$ cat src/rtl/dmem_access_unit.sv
`default_nettype none
// ============================================================================
// Module   : dmem_access_unit
// Brief    : MEM-stage load/store unit driving a CSN/WEN/BE/READY data SRAM.
// Revision : 1.0
// ============================================================================
module dmem_access_unit #(
    parameter int TIMEOUT = 64,
    parameter int CNT_W   = 7
) (
    input  logic        CLK,
    input  logic        RST,
    input  logic        REQ_VALID,
    input  logic        REQ_WE,
    input  logic [2:0]  REQ_TYPE,
    input  logic [31:0] REQ_ADDR,
    input  logic [31:0] REQ_WDATA,
    output logic        D_MEM_CSN,
    output logic        D_MEM_WEN,
    output logic [3:0]  D_MEM_BE,
    output logic [31:0] D_MEM_ADDR,
    output logic [31:0] D_MEM_DOUT,
    input  logic [31:0] D_MEM_DI,
    input  logic        D_READY,
    output logic        STALL,
    output logic        RESP_VALID,
    output logic [31:0] RESP_DATA,
    output logic        MISALIGNED,
    output logic        TIMEOUT_ERR
);

    typedef enum logic [1:0] {
        S_IDLE = 2'd0,
        S_BUSY = 2'd1,
        S_RESP = 2'd2
    } state_t;

    state_t           r_state;
    state_t           w_next;
    logic [CNT_W-1:0] r_cnt;
    logic [CNT_W-1:0] w_cnt_next;
    logic             w_timeout;
    logic [2:0]       r_type;
    logic [1:0]       r_off;
    logic             r_we;
    logic             r_misal;
    logic             r_tmo;
    logic [31:0]      r_rdata;
    logic             w_misal;
    logic [4:0]       w_shamt;
    logic [3:0]       w_be;
    logic [31:0]      w_dout;
    logic [31:0]      w_rshift;
    logic [31:0]      w_ext;

    // Byte accesses can never be misaligned; halfwords need addr[0]=0.
    always_comb begin
        case (REQ_TYPE[1:0])
            2'b00:   w_misal = 1'b0;
            2'b01:   w_misal = REQ_ADDR[0];
            default: w_misal = |REQ_ADDR[1:0];
        endcase
    end

    assign w_shamt    = {REQ_ADDR[1:0], 3'b000};
    assign w_cnt_next = r_cnt + 1'b1;
    assign w_timeout  = (w_cnt_next == CNT_W'(TIMEOUT));

    always_comb begin
        w_be   = 4'hF;
        w_dout = '0;
        if (REQ_WE) begin
            case (REQ_TYPE[1:0])
                2'b00: begin
                    w_be   = 4'b0001 << REQ_ADDR[1:0];
                    w_dout = {24'h0, REQ_WDATA[7:0]} << w_shamt;
                end
                2'b01: begin
                    w_be   = 4'b0011 << REQ_ADDR[1:0];
                    w_dout = {16'h0, REQ_WDATA[15:0]} << w_shamt;
                end
                default: w_dout = REQ_WDATA;
            endcase
        end
    end

    assign w_rshift = D_MEM_DI >> {r_off, 3'b000};

    always_comb begin
        case (r_type)
            3'b000:  w_ext = {{24{w_rshift[7]}}, w_rshift[7:0]};
            3'b001:  w_ext = {{16{w_rshift[15]}}, w_rshift[15:0]};
            3'b100:  w_ext = {24'h0, w_rshift[7:0]};
            3'b101:  w_ext = {16'h0, w_rshift[15:0]};
            default: w_ext = D_MEM_DI;
        endcase
    end

    always_ff @(posedge CLK) begin
        if (RST) begin
            r_state <= S_IDLE;
        end else begin
            r_state <= w_next;
        end
    end

    always_comb begin
        w_next = r_state;
        STALL  = 1'b0;
        case (r_state)
            S_IDLE: begin
                STALL = REQ_VALID;
                if (REQ_VALID) begin
                    w_next = w_misal ? S_RESP : S_BUSY;
                end
            end
            S_BUSY: begin
                STALL = 1'b1;
                if (D_READY || w_timeout) begin
                    w_next = S_RESP;
                end
            end
            S_RESP:  w_next = S_IDLE;
            default: w_next = S_IDLE;
        endcase
    end

    always_ff @(posedge CLK) begin
        if (RST) begin
            r_cnt      <= '0;
            r_type     <= 3'b000;
            r_off      <= 2'b00;
            r_we       <= 1'b0;
            r_misal    <= 1'b0;
            r_tmo      <= 1'b0;
            r_rdata    <= '0;
            D_MEM_CSN  <= 1'b1;
            D_MEM_WEN  <= 1'b1;
            D_MEM_BE   <= 4'h0;
            D_MEM_ADDR <= '0;
            D_MEM_DOUT <= '0;
        end else begin
            case (r_state)
                S_IDLE: begin
                    if (REQ_VALID) begin
                        r_cnt  <= '0;
                        r_type <= REQ_TYPE;
                        r_off  <= REQ_ADDR[1:0];
                        r_we   <= REQ_WE;
                        if (w_misal) begin
                            r_misal <= 1'b1;
                        end else begin
                            D_MEM_CSN  <= 1'b0;
                            D_MEM_WEN  <= ~REQ_WE;
                            D_MEM_ADDR <= {REQ_ADDR[31:2], 2'b00};
                            D_MEM_BE   <= w_be;
                            D_MEM_DOUT <= w_dout;
                        end
                    end
                end
                S_BUSY: begin
                    r_cnt <= w_cnt_next;
                    // READY on the final counted cycle still wins over the timeout.
                    if (D_READY) begin
                        D_MEM_CSN <= 1'b1;
                        D_MEM_BE  <= 4'h0;
                        r_rdata   <= r_we ? 32'h0 : w_ext;
                    end else if (w_timeout) begin
                        D_MEM_CSN <= 1'b1;
                        D_MEM_BE  <= 4'h0;
                        r_tmo     <= 1'b1;
                        r_rdata   <= '0;
                    end
                end
                S_RESP: begin
                    r_cnt   <= '0;
                    r_misal <= 1'b0;
                    r_tmo   <= 1'b0;
                    r_rdata <= '0;
                end
                default: ;
            endcase
        end
    end

    assign RESP_VALID  = (r_state == S_RESP);
    assign RESP_DATA   = r_rdata;
    assign MISALIGNED  = r_misal;
    assign TIMEOUT_ERR = r_tmo;

endmodule
`default_nettype wire

$ cat config.mk
export PLATFORM = ihp-sg13g2
export DESIGN_NAME = dmem_access_unit
export DESIGN_NICKNAME = d
export VERILOG_FILES = /design/src/rtl/dmem_access_unit.sv
export SDC_FILE = /design/constraint.sdc
export NUM_CORES = 1
export LEC_CHECK = 0
export BUFFER_PORTS_ARGS = -buffer_cell sg13g2_buf_4
export CAP_MARGIN = 5
export CORE_MARGIN = 20
export CORE_UTILIZATION = 56
export CTS_CLUSTER_DIAMETER = 30
export DETAILED_ROUTE_END_ITERATION = 6
export PLACE_DENSITY = 0.83
export SYNTH_ARGS = -nofsm -noshare
export SYNTH_HDL_FRONTEND = slang
export SYNTH_SLANG_ARGS = --single-unit
$ cat constraint.sdc
create_clock -name CLK -period 1.8 [get_ports CLK]
set_clock_uncertainty 0.05 [all_clocks]
set_input_delay 0.27 -clock CLK [delete_from_list [all_inputs] [get_ports CLK]]
set_output_delay 0.27 -clock CLK [all_outputs]
set_load 0.005 [all_outputs]
==> results of run 1 <==
## report_power, final
part / internal [mW] / switching (mW)
registers: 3.64 / 0.0434
clock network: 2.65 / 1.06
logic: 0.309 / 0.338
## layer usage
layer	up-vias	routed length [um]	part of all wire	GRT usage
Metal3	298	11700	0.40	0.172
Metal1	3144	-	-	-
Metal4	3	1690	0.057	0.00381
Metal2	2864	16100	0.55	0.329
Metal5	-	24	0.00081	0
## flip-flops by register name, indices dropped and copies added, names as in the netlist, 2 cells and up
name,flops
r_state,2
D_MEM_DOUT,32
r_off,2
r_type,3
D_MEM_BE,4
D_MEM_ADDR,30
r_cnt,7
RESP_DATA,32
## placed cells by master (no fill, tap or decap), types with 35 or more instances in the layout
master    Yosys  layout
buf_4         9     208
o21ai_1      59      59
nor2_1       40      40
buf_1        34      55
dfrbpq_1    117     117
inv_1        24      35
nand2_1     137     137
tiehi         1     117
a22oi_1      66      66
a21oi_1      80      80
## worst max-delay path by stage
stage                                 start                          end  slack [ns]
floorplan                       REQ_TYPE[0]   D_MEM_DOUT[0]$_SDFFE_PP0P_        0.58
global placement                  REQ_VALID  D_MEM_DOUT[10]$_SDFFE_PP0P_        0.23
detailed placement                REQ_VALID  D_MEM_DOUT[10]$_SDFFE_PP0P_        0.21
CTS                 r_state[0]$_SDFFE_PP0P_   RESP_DATA[25]$_SDFFE_PP0P_        0.24
global route        r_state[0]$_SDFFE_PP0P_   RESP_DATA[25]$_SDFFE_PP0P_        0.11
finish              r_state[0]$_SDFFE_PP0P_   RESP_DATA[25]$_SDFFE_PP0P_        0.22
## metrics by stage
step | total power, mW | utilization | worst slack (ns)
4_1_cts | 8.04 | 0.857 | 0.238
5_1_grt | 8.25 | 0.857 | 0.111
2_1_floorplan | 4.01 | - | 0.579
3_5_place_dp | 4.33 | 0.774 | 0.213
3_3_place_gp | 4.31 | 0.774 | 0.234
6_report | 8.04 | 0.857 | 0.218
## cells by family (layout without fill, tap and decap cells)
kind of cell           count (synthesis)  count (layout)  share of synthesized area
buffers and inverters                 89             354                     0.0645
flip-flops                           117             117                      0.523
other                                  2             119                    0.00132
multiplexers                          11              11                     0.0182
AND/OR/NAND/NOR                      278             278                      0.207
XOR/XNOR                               1               1                    0.00132
AO/OA/AOI/OAI                        209             209                      0.185
## what timing repair did
item,4_1_cts,5_1_grt
endpoints found under the hold margin,1,0
setup endpoints to repair,0,0
hold buffers,1,0
## worst max-delay path: cells and delay by family, from the launching register on
| family | cells | cell delay [ns] |
|---|---|---|
| AOI/OAI and AO/OA | 2 | 0.37 |
| buffers and inverters | 2 | 0.36 |
| DFF | 1 | 0.21 |
| and+or+nand+nor | 2 | 0.46 |
## layout make-up
cell class                      count  area [um2]
Sequential cell                   117        5730
Clock buffer                       49        1500
Inverter                           24         131
Timing Repair Buffer              270        3490
Fill cell                         677        2720
Tie cell                          119         864
Multi-Input combinational cell    499        4510
Clock inverter                     11        59.9
==> metrics.csv, run 1 <==
stage,metric,value,unit
cts,clock-root-buffer,buf_8,
die,die_h,180,um
outcome,status,"finished, violations left",
placement,dp_hpwl,22.7,mm
critical_path,required,1.98,ns
die,start_util,0.577,
drt,drc,0,
die,io_pins,210,
cts,postCtsSetupBuffers,0,
critical_path,start_kind,register,
synth,synth_top_area_share,0.523,
global_route,grt_max_degree,17,
timing,period_needed,1.58,ns
timing,fin_crit_sh,0.879,
finish,drive_above_1_share,0.248,
finish,syn_to_final_growth,48.6,%
drt,dr.pass1.iters,4,
cts,cts_max_level,5,
drt,ant_nets,0,
die,die_area,0.0324,mm2
finish,nNetsFinal,1184,
timing,max_clock_freq,632,MHz
power_and_ir_drop,p_per_area,493,mW/mm2
die,num_rows,36,
finish,n_antenna_cell,0,
cts,cts_made_buffers,49,
cts,cts_buffer_depth,3,
global_route,grt_pass1_wl,44.3,mm
min_path,hold-path-cell-count,3,
finish,final_area,0.0163,mm2
min_path,hold_end,D_MEM_ADDR[21]$_SDFFE_PP0P_,
critical_path,reg2reg_to,RESP_DATA[25]$_SDFFE_PP0P_,
cts,clkSlewWorstSetupHoldPaths,0.03,ns
critical_path,path_common_cell,buf_1,
die,coreArea,0.0190,mm2
timing,drv_fanout,1,
synth,synth_cells,707,
synth,synth-main-ff-cell,dfrbpq_1,
placement,dp.cells,1028,
synth,yosysUniqueCellTypes,30,
synth,ys_ff_latch,117,
run,maxCapViolCount,0,
drt,detail_route.iter0.violations,414,
critical_path,r2r-start,r_state[0]$_SDFFE_PP0P_,
drt,post_drt_wl_per_cell,27.1,um
cts,clock-sinks,117,
critical_path,critPathMaxStageDelay,0.38,ns
synth,syn-cell-area,0.0110,mm2
placement,place_congestion,0.582,
synth,yosys-top-cells-area,"dfrbpq_1, nand2_1, a21oi_1",
critical_path,end_kind,register,
timing,hold_violations,0,
placement,place_area,0.0147,mm2
timing,report.final.slew_viol_count,0,
finish,final_cells,1089,
global_route,grt_pass1_vias,6398,
outcome,violations,max-fanout violations,
global_route,grt_use_total,0.122,
critical_path,rr_worst_depth,6,
cts,cts_resized,0,
die,chipWidth,180,um
power_and_ir_drop,p_leak,323,nW
drt,drt-total-wl,29.5,mm
synth,synth.most_common_cell,nand2_1,
global_route,antenna_found_initial,0,
timing,slew-limit-headroom,0.834,
critical_path,crit_chain,buf_1 -> nor2b_1 -> a21oi_2 -> buf_1 -> a22oi_1 -> nand2_1,
critical_path,crit_fanout,8,
cts,cts_tree,done,
global_route,overflow,0,
critical_path,worstSetupPathType,reg -> reg,
timing,timing.hold.ws,0.0320,ns
die,nWellTaps,0,
synth,yosysTopAreaCell,dfrbpq_1,
min_path,hold_path.class,in -> reg,
critical_path,slowest_stage,nor2b_1,
min_path,min_from,REQ_ADDR[21],
critical_path,worstPathArrival,1.76,ns
placement,io_buffers,207,
critical_path,r2r_slack,0.22,ns
drt,vias,6309,
timing,setup_viol,0,
cts,clk_latency,0.36,ns
timing,worstMarginPinSlew,0.417,ns
drt,via_per_inst,5.79,
synth,ys_warn_count,1,
timing,tns,0,ns
synth,ys_seq_area_frac,0.523,
timing,rsz0062_at_grt,no,
synth,syn_area_per_cell,15.5,um2
synth,synth_commonest_cells,"nand2_1, dfrbpq_1, a21oi_1",
power_and_ir_drop,vdd_drop_max,10700,uV
Power figures use the tool's default switching activity.
==> inputs of run 2 (changes only) <==
PLACE_DENSITY = 0.87   (was 0.83)
SETUP_SLACK_MARGIN = 0.5   (was not set)
==> run 2 against run 1 <==
Against the previous run: the run still ends with max-fanout violations unresolved; register-to-register slack better by 0.24 ns; sequential power about the same; cell count increased by 3.5%; fmax grew 18%; core utilization rose by 3.0 points; total power is 1.6% higher; critical endpoint is now RESP_DATA[10]$_SDFFE_PP0P_; clock power grew 1%; combinational power up 13%; critical path depth is 1 higher; non-clock buffer count is 38 higher; wire length grew 17%; first-iteration DRC count up 50%.
==> metrics.csv, run 2 (same netlist as run 1, synthesis figures left out) <==
stage,metric,value,unit
outcome,status,"finished, violations left",
outcome,violations,max-fanout violations,
timing,setup_viol,0,
timing,period_needed,1.34,ns
timing,report.final.slew_viol_count,0,
die,die_h,180,um
cts,clkSlewWorstSetupHoldPaths,0.02,ns
finish,nNetsFinal,1222,
critical_path,rr_worst_depth,7,
drt,ant_nets,0,
power_and_ir_drop,p_per_area,484,mW/mm2
finish,final_cells,1127,
global_route,grt_use_total,0.129,
timing,fin_crit_sh,0.744,
timing,hold_violations,0,
power_and_ir_drop,internal-power,6.64,mW
placement,place_congestion,0.597,
timing,slew-limit-headroom,0.837,
critical_path,crit_fanout,5,
drt,post_drt_wl_per_cell,30.6,um
placement,dp.cells,1033,
cts,cts_buffer_depth,3,
placement,io_buffers,207,
cts,clk_latency,0.37,ns
critical_path,end_kind,register,
critical_path,worstPathArrival,1.52,ns
die,chipWidth,180,um
die,io_pins,210,
finish,final_area,0.0169,mm2
finish,n_antenna_cell,0,
drt,vias,6970,
global_route,overflow,0,
placement,place_area,0.0148,mm2
drt,drc,0,
min_path,hold_end,D_MEM_ADDR[7]$_SDFFE_PP0P_,
timing,layout_setup_ws,0.460,ns
critical_path,start_kind,register,
timing,worstMarginPinSlew,0.408,ns
critical_path,required,1.98,ns
min_path,hold-path-cell-count,3,
min_path,min_from,REQ_ADDR[7],
die,num_rows,36,
cts,clock-root-buffer,buf_8,
finish,layout_common_cells,"buf_4, nand2_1, tiehi, dfrbpq_1, a21oi_1",
placement,dp_hpwl,22.2,mm
global_route,grt_pass1_wl,46.6,mm
cts,clock-sinks,117,
timing,drv_fanout,1,
cts,cts_tree,done,
global_route,antenna_found_initial,0,
power_and_ir_drop,p_leak,313,nW
critical_path,r2r_slack,0.46,ns
drt,dr.pass1.iters,5,
power_and_ir_drop,pwr-share-clk,0.459,
finish,regArea,0.00574,mm2
timing,timing.hold.ws,0.0275,ns
global_route,grt_pass1_vias,6525,
critical_path,worstSetupStartpoint,r_cnt[2]$_SDFFE_PP0P_,
power_and_ir_drop,p_total,8.17,mW
power_and_ir_drop,vdd_drop_max,5350,uV
finish,drive_above_1_share,0.277,
finish,syn_to_final_growth,53.8,%
power_and_ir_drop,pwr-share-comb,0.090,
die,nWellTaps,0,
drt,via_per_inst,6.18,
cts,cts_made_buffers,49,
die,start_util,0.577,
run,maxCapViolCount,0,
die,die_area,0.0324,mm2
min_path,hold_path.class,in -> reg,
critical_path,r2r-start,r_cnt[2]$_SDFFE_PP0P_,
timing,rsz0062_at_grt,yes,
drt,detail_route.iter0.violations,620,
cts,cts_max_level,5,
placement,preCtsSetupSlack,0.226,ns
power_and_ir_drop,switching_power,1.52,mW
drt,drt-total-wl,34.5,mm
critical_path,worstSetupPathType,reg -> reg,
finish,post-route-util,0.887,
global_route,grt_max_degree,17,
timing,tns,0,ns
timing,max_clock_freq,746,MHz
power_and_ir_drop,power_frac_seq,0.452,
finish,multi_input_area,0.00455,mm2
critical_path,reg2reg_to,RESP_DATA[10]$_SDFFE_PP0P_,
power_and_ir_drop,p_sw_frac,0.186,
finish,layout.cells.most_common,buf_4,
finish,fillers,564,
die,coreArea,0.0190,mm2
## run 2: cell count changes in the layout (fill, tap and decap cells not counted), moves of 7 or more
| cell | change |
|---|---|
| buf_2 | +10 |
| dfrbpq_2 | +7 |
| buf_4 | +10 |
| dfrbpq_1 | -7 |
| dlygate4sd3_1 | +8 |
## run 2: how the worst max path moves through the flow
| stage | end | slack (ns) | cells after the start |
|---|---|---|---|
| after floorplan | D_MEM_DOUT[0]$_SDFFE_PP0P_ | 0.58 | 7 |
| after CTS | RESP_DATA[22]$_SDFFE_PP0P_ | 0.50 | 7 |
| after global routing | RESP_DATA[10]$_SDFFE_PP0P_ | 0.33 | 7 |
| final | RESP_DATA[10]$_SDFFE_PP0P_ | 0.46 | 7 |
| after detailed placement | D_MEM_DOUT[4]$_SDFFE_PP0P_ | 0.23 | 7 |
| after global placement | D_MEM_DOUT[7]$_SDFFE_PP0P_ | 0.30 | 7 |
## run 2: worst max-delay path: stages, from the launching register on
cell and delay, ns:
dfrbpq_2 0.18, nand4_1 0.16, o21ai_1 0.21, a21oi_2 0.15
buf_8 0.12, buf_8 0.08, a22oi_1 0.14, nand2b_1 0.11
## run 2: routing by layer
layer | vias up | part of all wire | track usage | wire length (um)
Metal4 | 7 | 0.093 | 0.00706 | 3220
Metal1 | 3229 | - | - | -
Metal3 | 475 | 0.39 | 0.185 | 13600
Metal5 | - | 0.0016 | 0 | 54
Metal2 | 3259 | 0.51 | 0.344 | 17600
## run 2: final cells by class
class                      instances  share of cell area
inverter                          24             0.00785
multi-input combinational        499               0.270
timing repair buffer             308               0.238
tie                              119              0.0512
sequential                       117               0.341
clock inverter                    11             0.00355
clock buffer                      49              0.0892
## run 2: power groups by stage
stage / combinational, mW / clock (mW) / sequential (mW)
after floorplan: 0.316 / 0 / 3.69
after global placement: 0.614 / 0 / 3.71
after detailed placement: 0.624 / 0 / 3.71
after CTS: 0.658 / 3.71 / 3.68
after global routing: 0.786 / 3.88 / 3.69
final: 0.731 / 3.75 / 3.69
## run 2: timing repair
item                                   4_1_cts  5_1_grt
gates cloned                                 0        0
endpoints found under the hold margin        0       10
setup buffers                               17        8
pin swaps                                   10       17
setup endpoints to repair                   90       67
hold buffers                                 0        9
resized for setup                           23       23
==> inputs of run 3 (changes only) <==
ABC_AREA = 1   (was not set)
CORE_UTILIZATION = 53   (was 56)
PLACE_DENSITY = 0.82   (was 0.87)
clock period = 1.3 ns   (was 1.8 ns; I/O delays follow)
==> run 3 against run 2 <==
Against the previous run: the flow now stops in clock tree synthesis; synthesized cell count increased by 16%; area after synthesis is 7.4% higher.
==> metrics.csv, run 3 <==
stage,metric,value,unit
placement,place_area,0.0161,mm2
synth,synth_top_area_share,0.487,
placement,preCtsSetupSlack,-0.00327,ns
die,io_pins,210,
cts,cts_made_buffers,49,
outcome,lastStage,clock tree synthesis,
outcome,tool.error,"[ERROR DPL-0038] Utilization greater than 100%, impossible to legalize",
synth,syn_area_per_cell,14.3,um2
cts,cts_buffer_depth,3,
synth,yosysUniqueCellTypes,29,
synth,ys_ff_latch,117,
placement,io_buffers,207,
cts,hold_buffers,41,
die,die_h,189,um
synth,yosys-top-cells-area,"dfrbpq_1, nand2_1, a21oi_1",
synth,synth_commonest_cells,"nand2_1, dfrbpq_1, a21oi_1",
cts,cts_resized,367,
synth,syn-cell-area,0.0118,mm2
cts,postCtsSetupBuffers,115,
die,start_util,0.551,
synth,yosysTopAreaCell,dfrbpq_1,
synth,synth_cells,821,
cts,cts_max_level,5,
die,chipWidth,189,um
synth,synth.most_common_cell,nand2_1,
cts,clock-root-buffer,buf_8,
die,num_rows,38,
cts,clock-sinks,117,
placement,place_congestion,0.587,
placement,dp_hpwl,24.2,mm
synth,ys_warn_count,1,
synth,synth-main-ff-cell,dfrbpq_1,
outcome,status,stopped before the end,
synth,ys_seq_area_frac,0.487,
[run 3: cell count changes after synthesis, sizes merged, moves of 26 or more]
cell   delta
o21ai    +26
a22oi    -57
nand3    +35
inv      +41
a21oi    +53
nand2    +68
[run 3: through the flow]
| stage | instances | hold WS, ns | util |
|---|---|---|---|
| floorplan | 938 | 0.220 | - |
| global placement | 1183 | 0.232 | 0.752 |
| detailed placement | 1183 | 0.241 | 0.752 |
[run 3: cell families after synthesis]
family | synth area share
other | 0.00123
buffers and inverters | 0.0798
AOI/OAI and AO/OA | 0.188
and+or+nand+nor | 0.244
DFF | 0.487
==> inputs of run 4 (changes only) <==
CORE_UTILIZATION = 40   (was 53)
CTS_CLUSTER_DIAMETER = not set   (was 30)
PLACE_DENSITY = not set   (was 0.82)
PLACE_DENSITY_LB_ADDON = 0.15   (was not set)
SETUP_SLACK_MARGIN = not set   (was 0.5)
==> run 4 against run 3 <==
Against the previous run: the flow now finishes, with violations (max-fanout violations); synthesized cell count stayed put; area after synthesis unchanged.
==> metrics.csv, run 4 <==
stage,metric,value,unit
outcome,status,"finished, violations left",
outcome,violations,max-fanout violations,
drt,route.metal3.wl,14.5,mm
synth,ys_warn_count,1,
synth,ys_ff_latch,117,
drt,wl_metal2,16.5,mm
global_route,grt_use_total,0.0935,
drt,dr.pass1.iters,4,
timing,slew-limit-headroom,0.896,
min_path,hold_path.class,in -> reg,
synth,synth.most_common_cell,nand2_1,
drt,drc,0,
placement,io_buffers,207,
drt,metal4_length,684,um
synth,synth-main-ff-cell,dfrbpq_1,
power_and_ir_drop,p_sw_frac,0.193,
synth,synth_cells,821,
global_route,grt_pass1_wl,47.7,mm
cts,cts_buffer_depth,3,
cts,cts_tree,done,
power_and_ir_drop,p_leak,781,nW
timing,drv_fanout,1,
synth,synth_top_area_share,0.487,
cts,clk_latency,0.37,ns
critical_path,start_kind,register,
timing,period_needed,1.27,ns
cts,clock-sinks,117,
synth,syn_area_per_cell,14.3,um2
synth,yosys-top-cells-area,"dfrbpq_1, nand2_1, a21oi_1",
drt,via_per_inst,5.20,
die,start_util,0.413,
finish,layout_common_cells,"buf_4, nand2_1, tiehi, a21oi_1, dfrbpq_1",
drt,vias,6755,
critical_path,critPathMaxStageDelay,0.21,ns
finish,layout.cells.most_common,buf_4,
power_and_ir_drop,pwr-share-comb,0.121,
power_and_ir_drop,power_frac_seq,0.441,
die,nWellTaps,0,
finish,drive_above_1_share,0.273,
drt,maxUsedRoutingLayer,Metal4,
die,num_rows,44,
critical_path,crit_fanout,8,
drt,ant_nets,0,
critical_path,required,1.49,ns
placement,place_congestion,0.571,
cts,cts_made_buffers,49,
finish,syn_to_final_growth,56.1,%
timing,rsz0062_at_grt,yes,
critical_path,worstPathArrival,1.47,ns
timing,max_clock_freq,784,MHz
critical_path,path_common_cell,nand2_2,
timing,report.final.slew_viol_count,0,
drt,drt-total-wl,31.7,mm
finish,nNetsFinal,1394,
timing,fin_crit_sh,0.981,
timing,setup_viol,0,
finish,post-route-util,0.645,
die,die_h,212,um
die,io_pins,210,
drt,post_drt_wl_per_cell,24.4,um
die,coreArea,0.0285,mm2
power_and_ir_drop,vdd_drop_max,7910,uV
synth,ys_seq_area_frac,0.487,
power_and_ir_drop,pwr-share-clk,0.438,
global_route,overflow,0,
timing,hold_violations,0,
drt,detail_route.iter0.violations,306,
cts,clock-root-buffer,buf_8,
power_and_ir_drop,p_total,11.8,mW
cts,clkSlewWorstSetupHoldPaths,0.02,ns
power_and_ir_drop,switching_power,2.27,mW
critical_path,slowest_stage,nand4_1,
die,chipWidth,212,um
global_route,grt_pass1_vias,7062,
global_route,grt_max_degree,17,
global_route,antenna_found_initial,0,
power_and_ir_drop,p_per_area,640,mW/mm2
synth,synth_commonest_cells,"nand2_1, dfrbpq_1, a21oi_1",
cts,cts_max_level,5,
timing,worstMarginPinSlew,0.260,ns
placement,dp_hpwl,24.8,mm
finish,n_antenna_cell,0,
power_and_ir_drop,internal-power,9.49,mW
synth,syn-cell-area,0.0118,mm2
critical_path,crit_chain,nand2_2 -> nor3_2 -> nand4_1 -> nand2_2 -> buf_8 -> nand3_1 -> buf_2 -> nand2b_1 -> nor2b_2,
synth,yosysUniqueCellTypes,29,
synth,yosysTopAreaCell,dfrbpq_1,
die,die_area,0.0448,mm2
critical_path,end_kind,register,
critical_path,worstSetupPathType,reg -> reg,
run,maxCapViolCount,0,
[run 4: cell counts after synthesis]
Identical to the previous run, type by type.
[run 4: area by class of cell]
| cell class | instances | area, um2 |
|---|---|---|
| Clock buffer | 49 | 1500 |
| Clock inverter | 11 | 59.9 |
| Fill cell | 1487 | 10100 |
| Inverter | 65 | 377 |
| Multi-Input combinational cell | 578 | 5100 |
| Sequential cell | 117 | 5740 |
| Tie cell | 119 | 864 |
| Timing Repair Buffer | 360 | 4730 |
[run 4: worst paths after layout]
path	from	end	slack, ns	depth (start not counted)
max	r_cnt[0]$_SDFFE_PP0P_	D_MEM_BE[0]$_SDFFE_PP0P_	0.03	9
min	REQ_TYPE[1]	r_type[1]$_SDFFE_PP0P_	0.02	3
max reg2reg	r_cnt[0]$_SDFFE_PP0P_	D_MEM_BE[0]$_SDFFE_PP0P_	0.03	9
min reg2reg	r_cnt[4]$_SDFFE_PP0P_	r_cnt[4]$_SDFFE_PP0P_	0.25	2
[run 4: logic make-up (layout without fill, tap and decap cells)]
logic type,count (synthesis),count (layout),synth area share
AOI/OAI and AO/OA,230,230,0.188
buffers and inverters,124,485,0.0798
and+or+nand+nor,348,348,0.244
other,2,119,0.00123
DFF,117,117,0.487
[run 4: power by group through the flow]
stage / Combinational, mW / Clock (mW) / Sequential [mW]
after floorplan: 0.689 / 0 / 5.19
after CTS: 1.40 / 5.20 / 5.19
after global placement: 1.29 / 0 / 5.22
after detailed placement: 1.31 / 0 / 5.22
final: 1.42 / 5.15 / 5.19
after global routing: 1.56 / 5.40 / 5.20
[run 4: timing repair]
item,in CTS,in global routing
pin swaps,0,3
endpoints found under the hold margin,40,0
setup endpoints to repair,1,36
cloned,0,0
hold buffers,40,0
setup buffers,0,5
resized for setup,3,12
[run 4: layer usage]
metal,vias to the layer above,global-route usage
Metal5,-,0
Metal1,3626,-
Metal2,3027,0.225
Metal4,0,0.00178
Metal3,102,0.155
[run 4: metrics by stage]
step           hold slack, ns  area, um2  instances  setup TNS [ns]  worst slack, ns
6_report               0.0231      18400       1299               0           0.0252
5_1_grt              0.000369      18400       1299          -0.187          -0.0323
4_1_cts               0.00610      18300       1294               0          0.00360
3_5_place_dp            0.244      16100       1194               0           0.0427
3_3_place_gp            0.239      16100       1194               0           0.0421
2_1_floorplan           0.220      12600        938               0            0.100
[run 4: worst max-delay path: cells and delay by family (launching register included)]
| family | cells | cell delay (ns) |
|---|---|---|
| flops | 1 | 0.19 |
| buf+inv | 2 | 0.21 |
| simple gates | 7 | 0.69 |
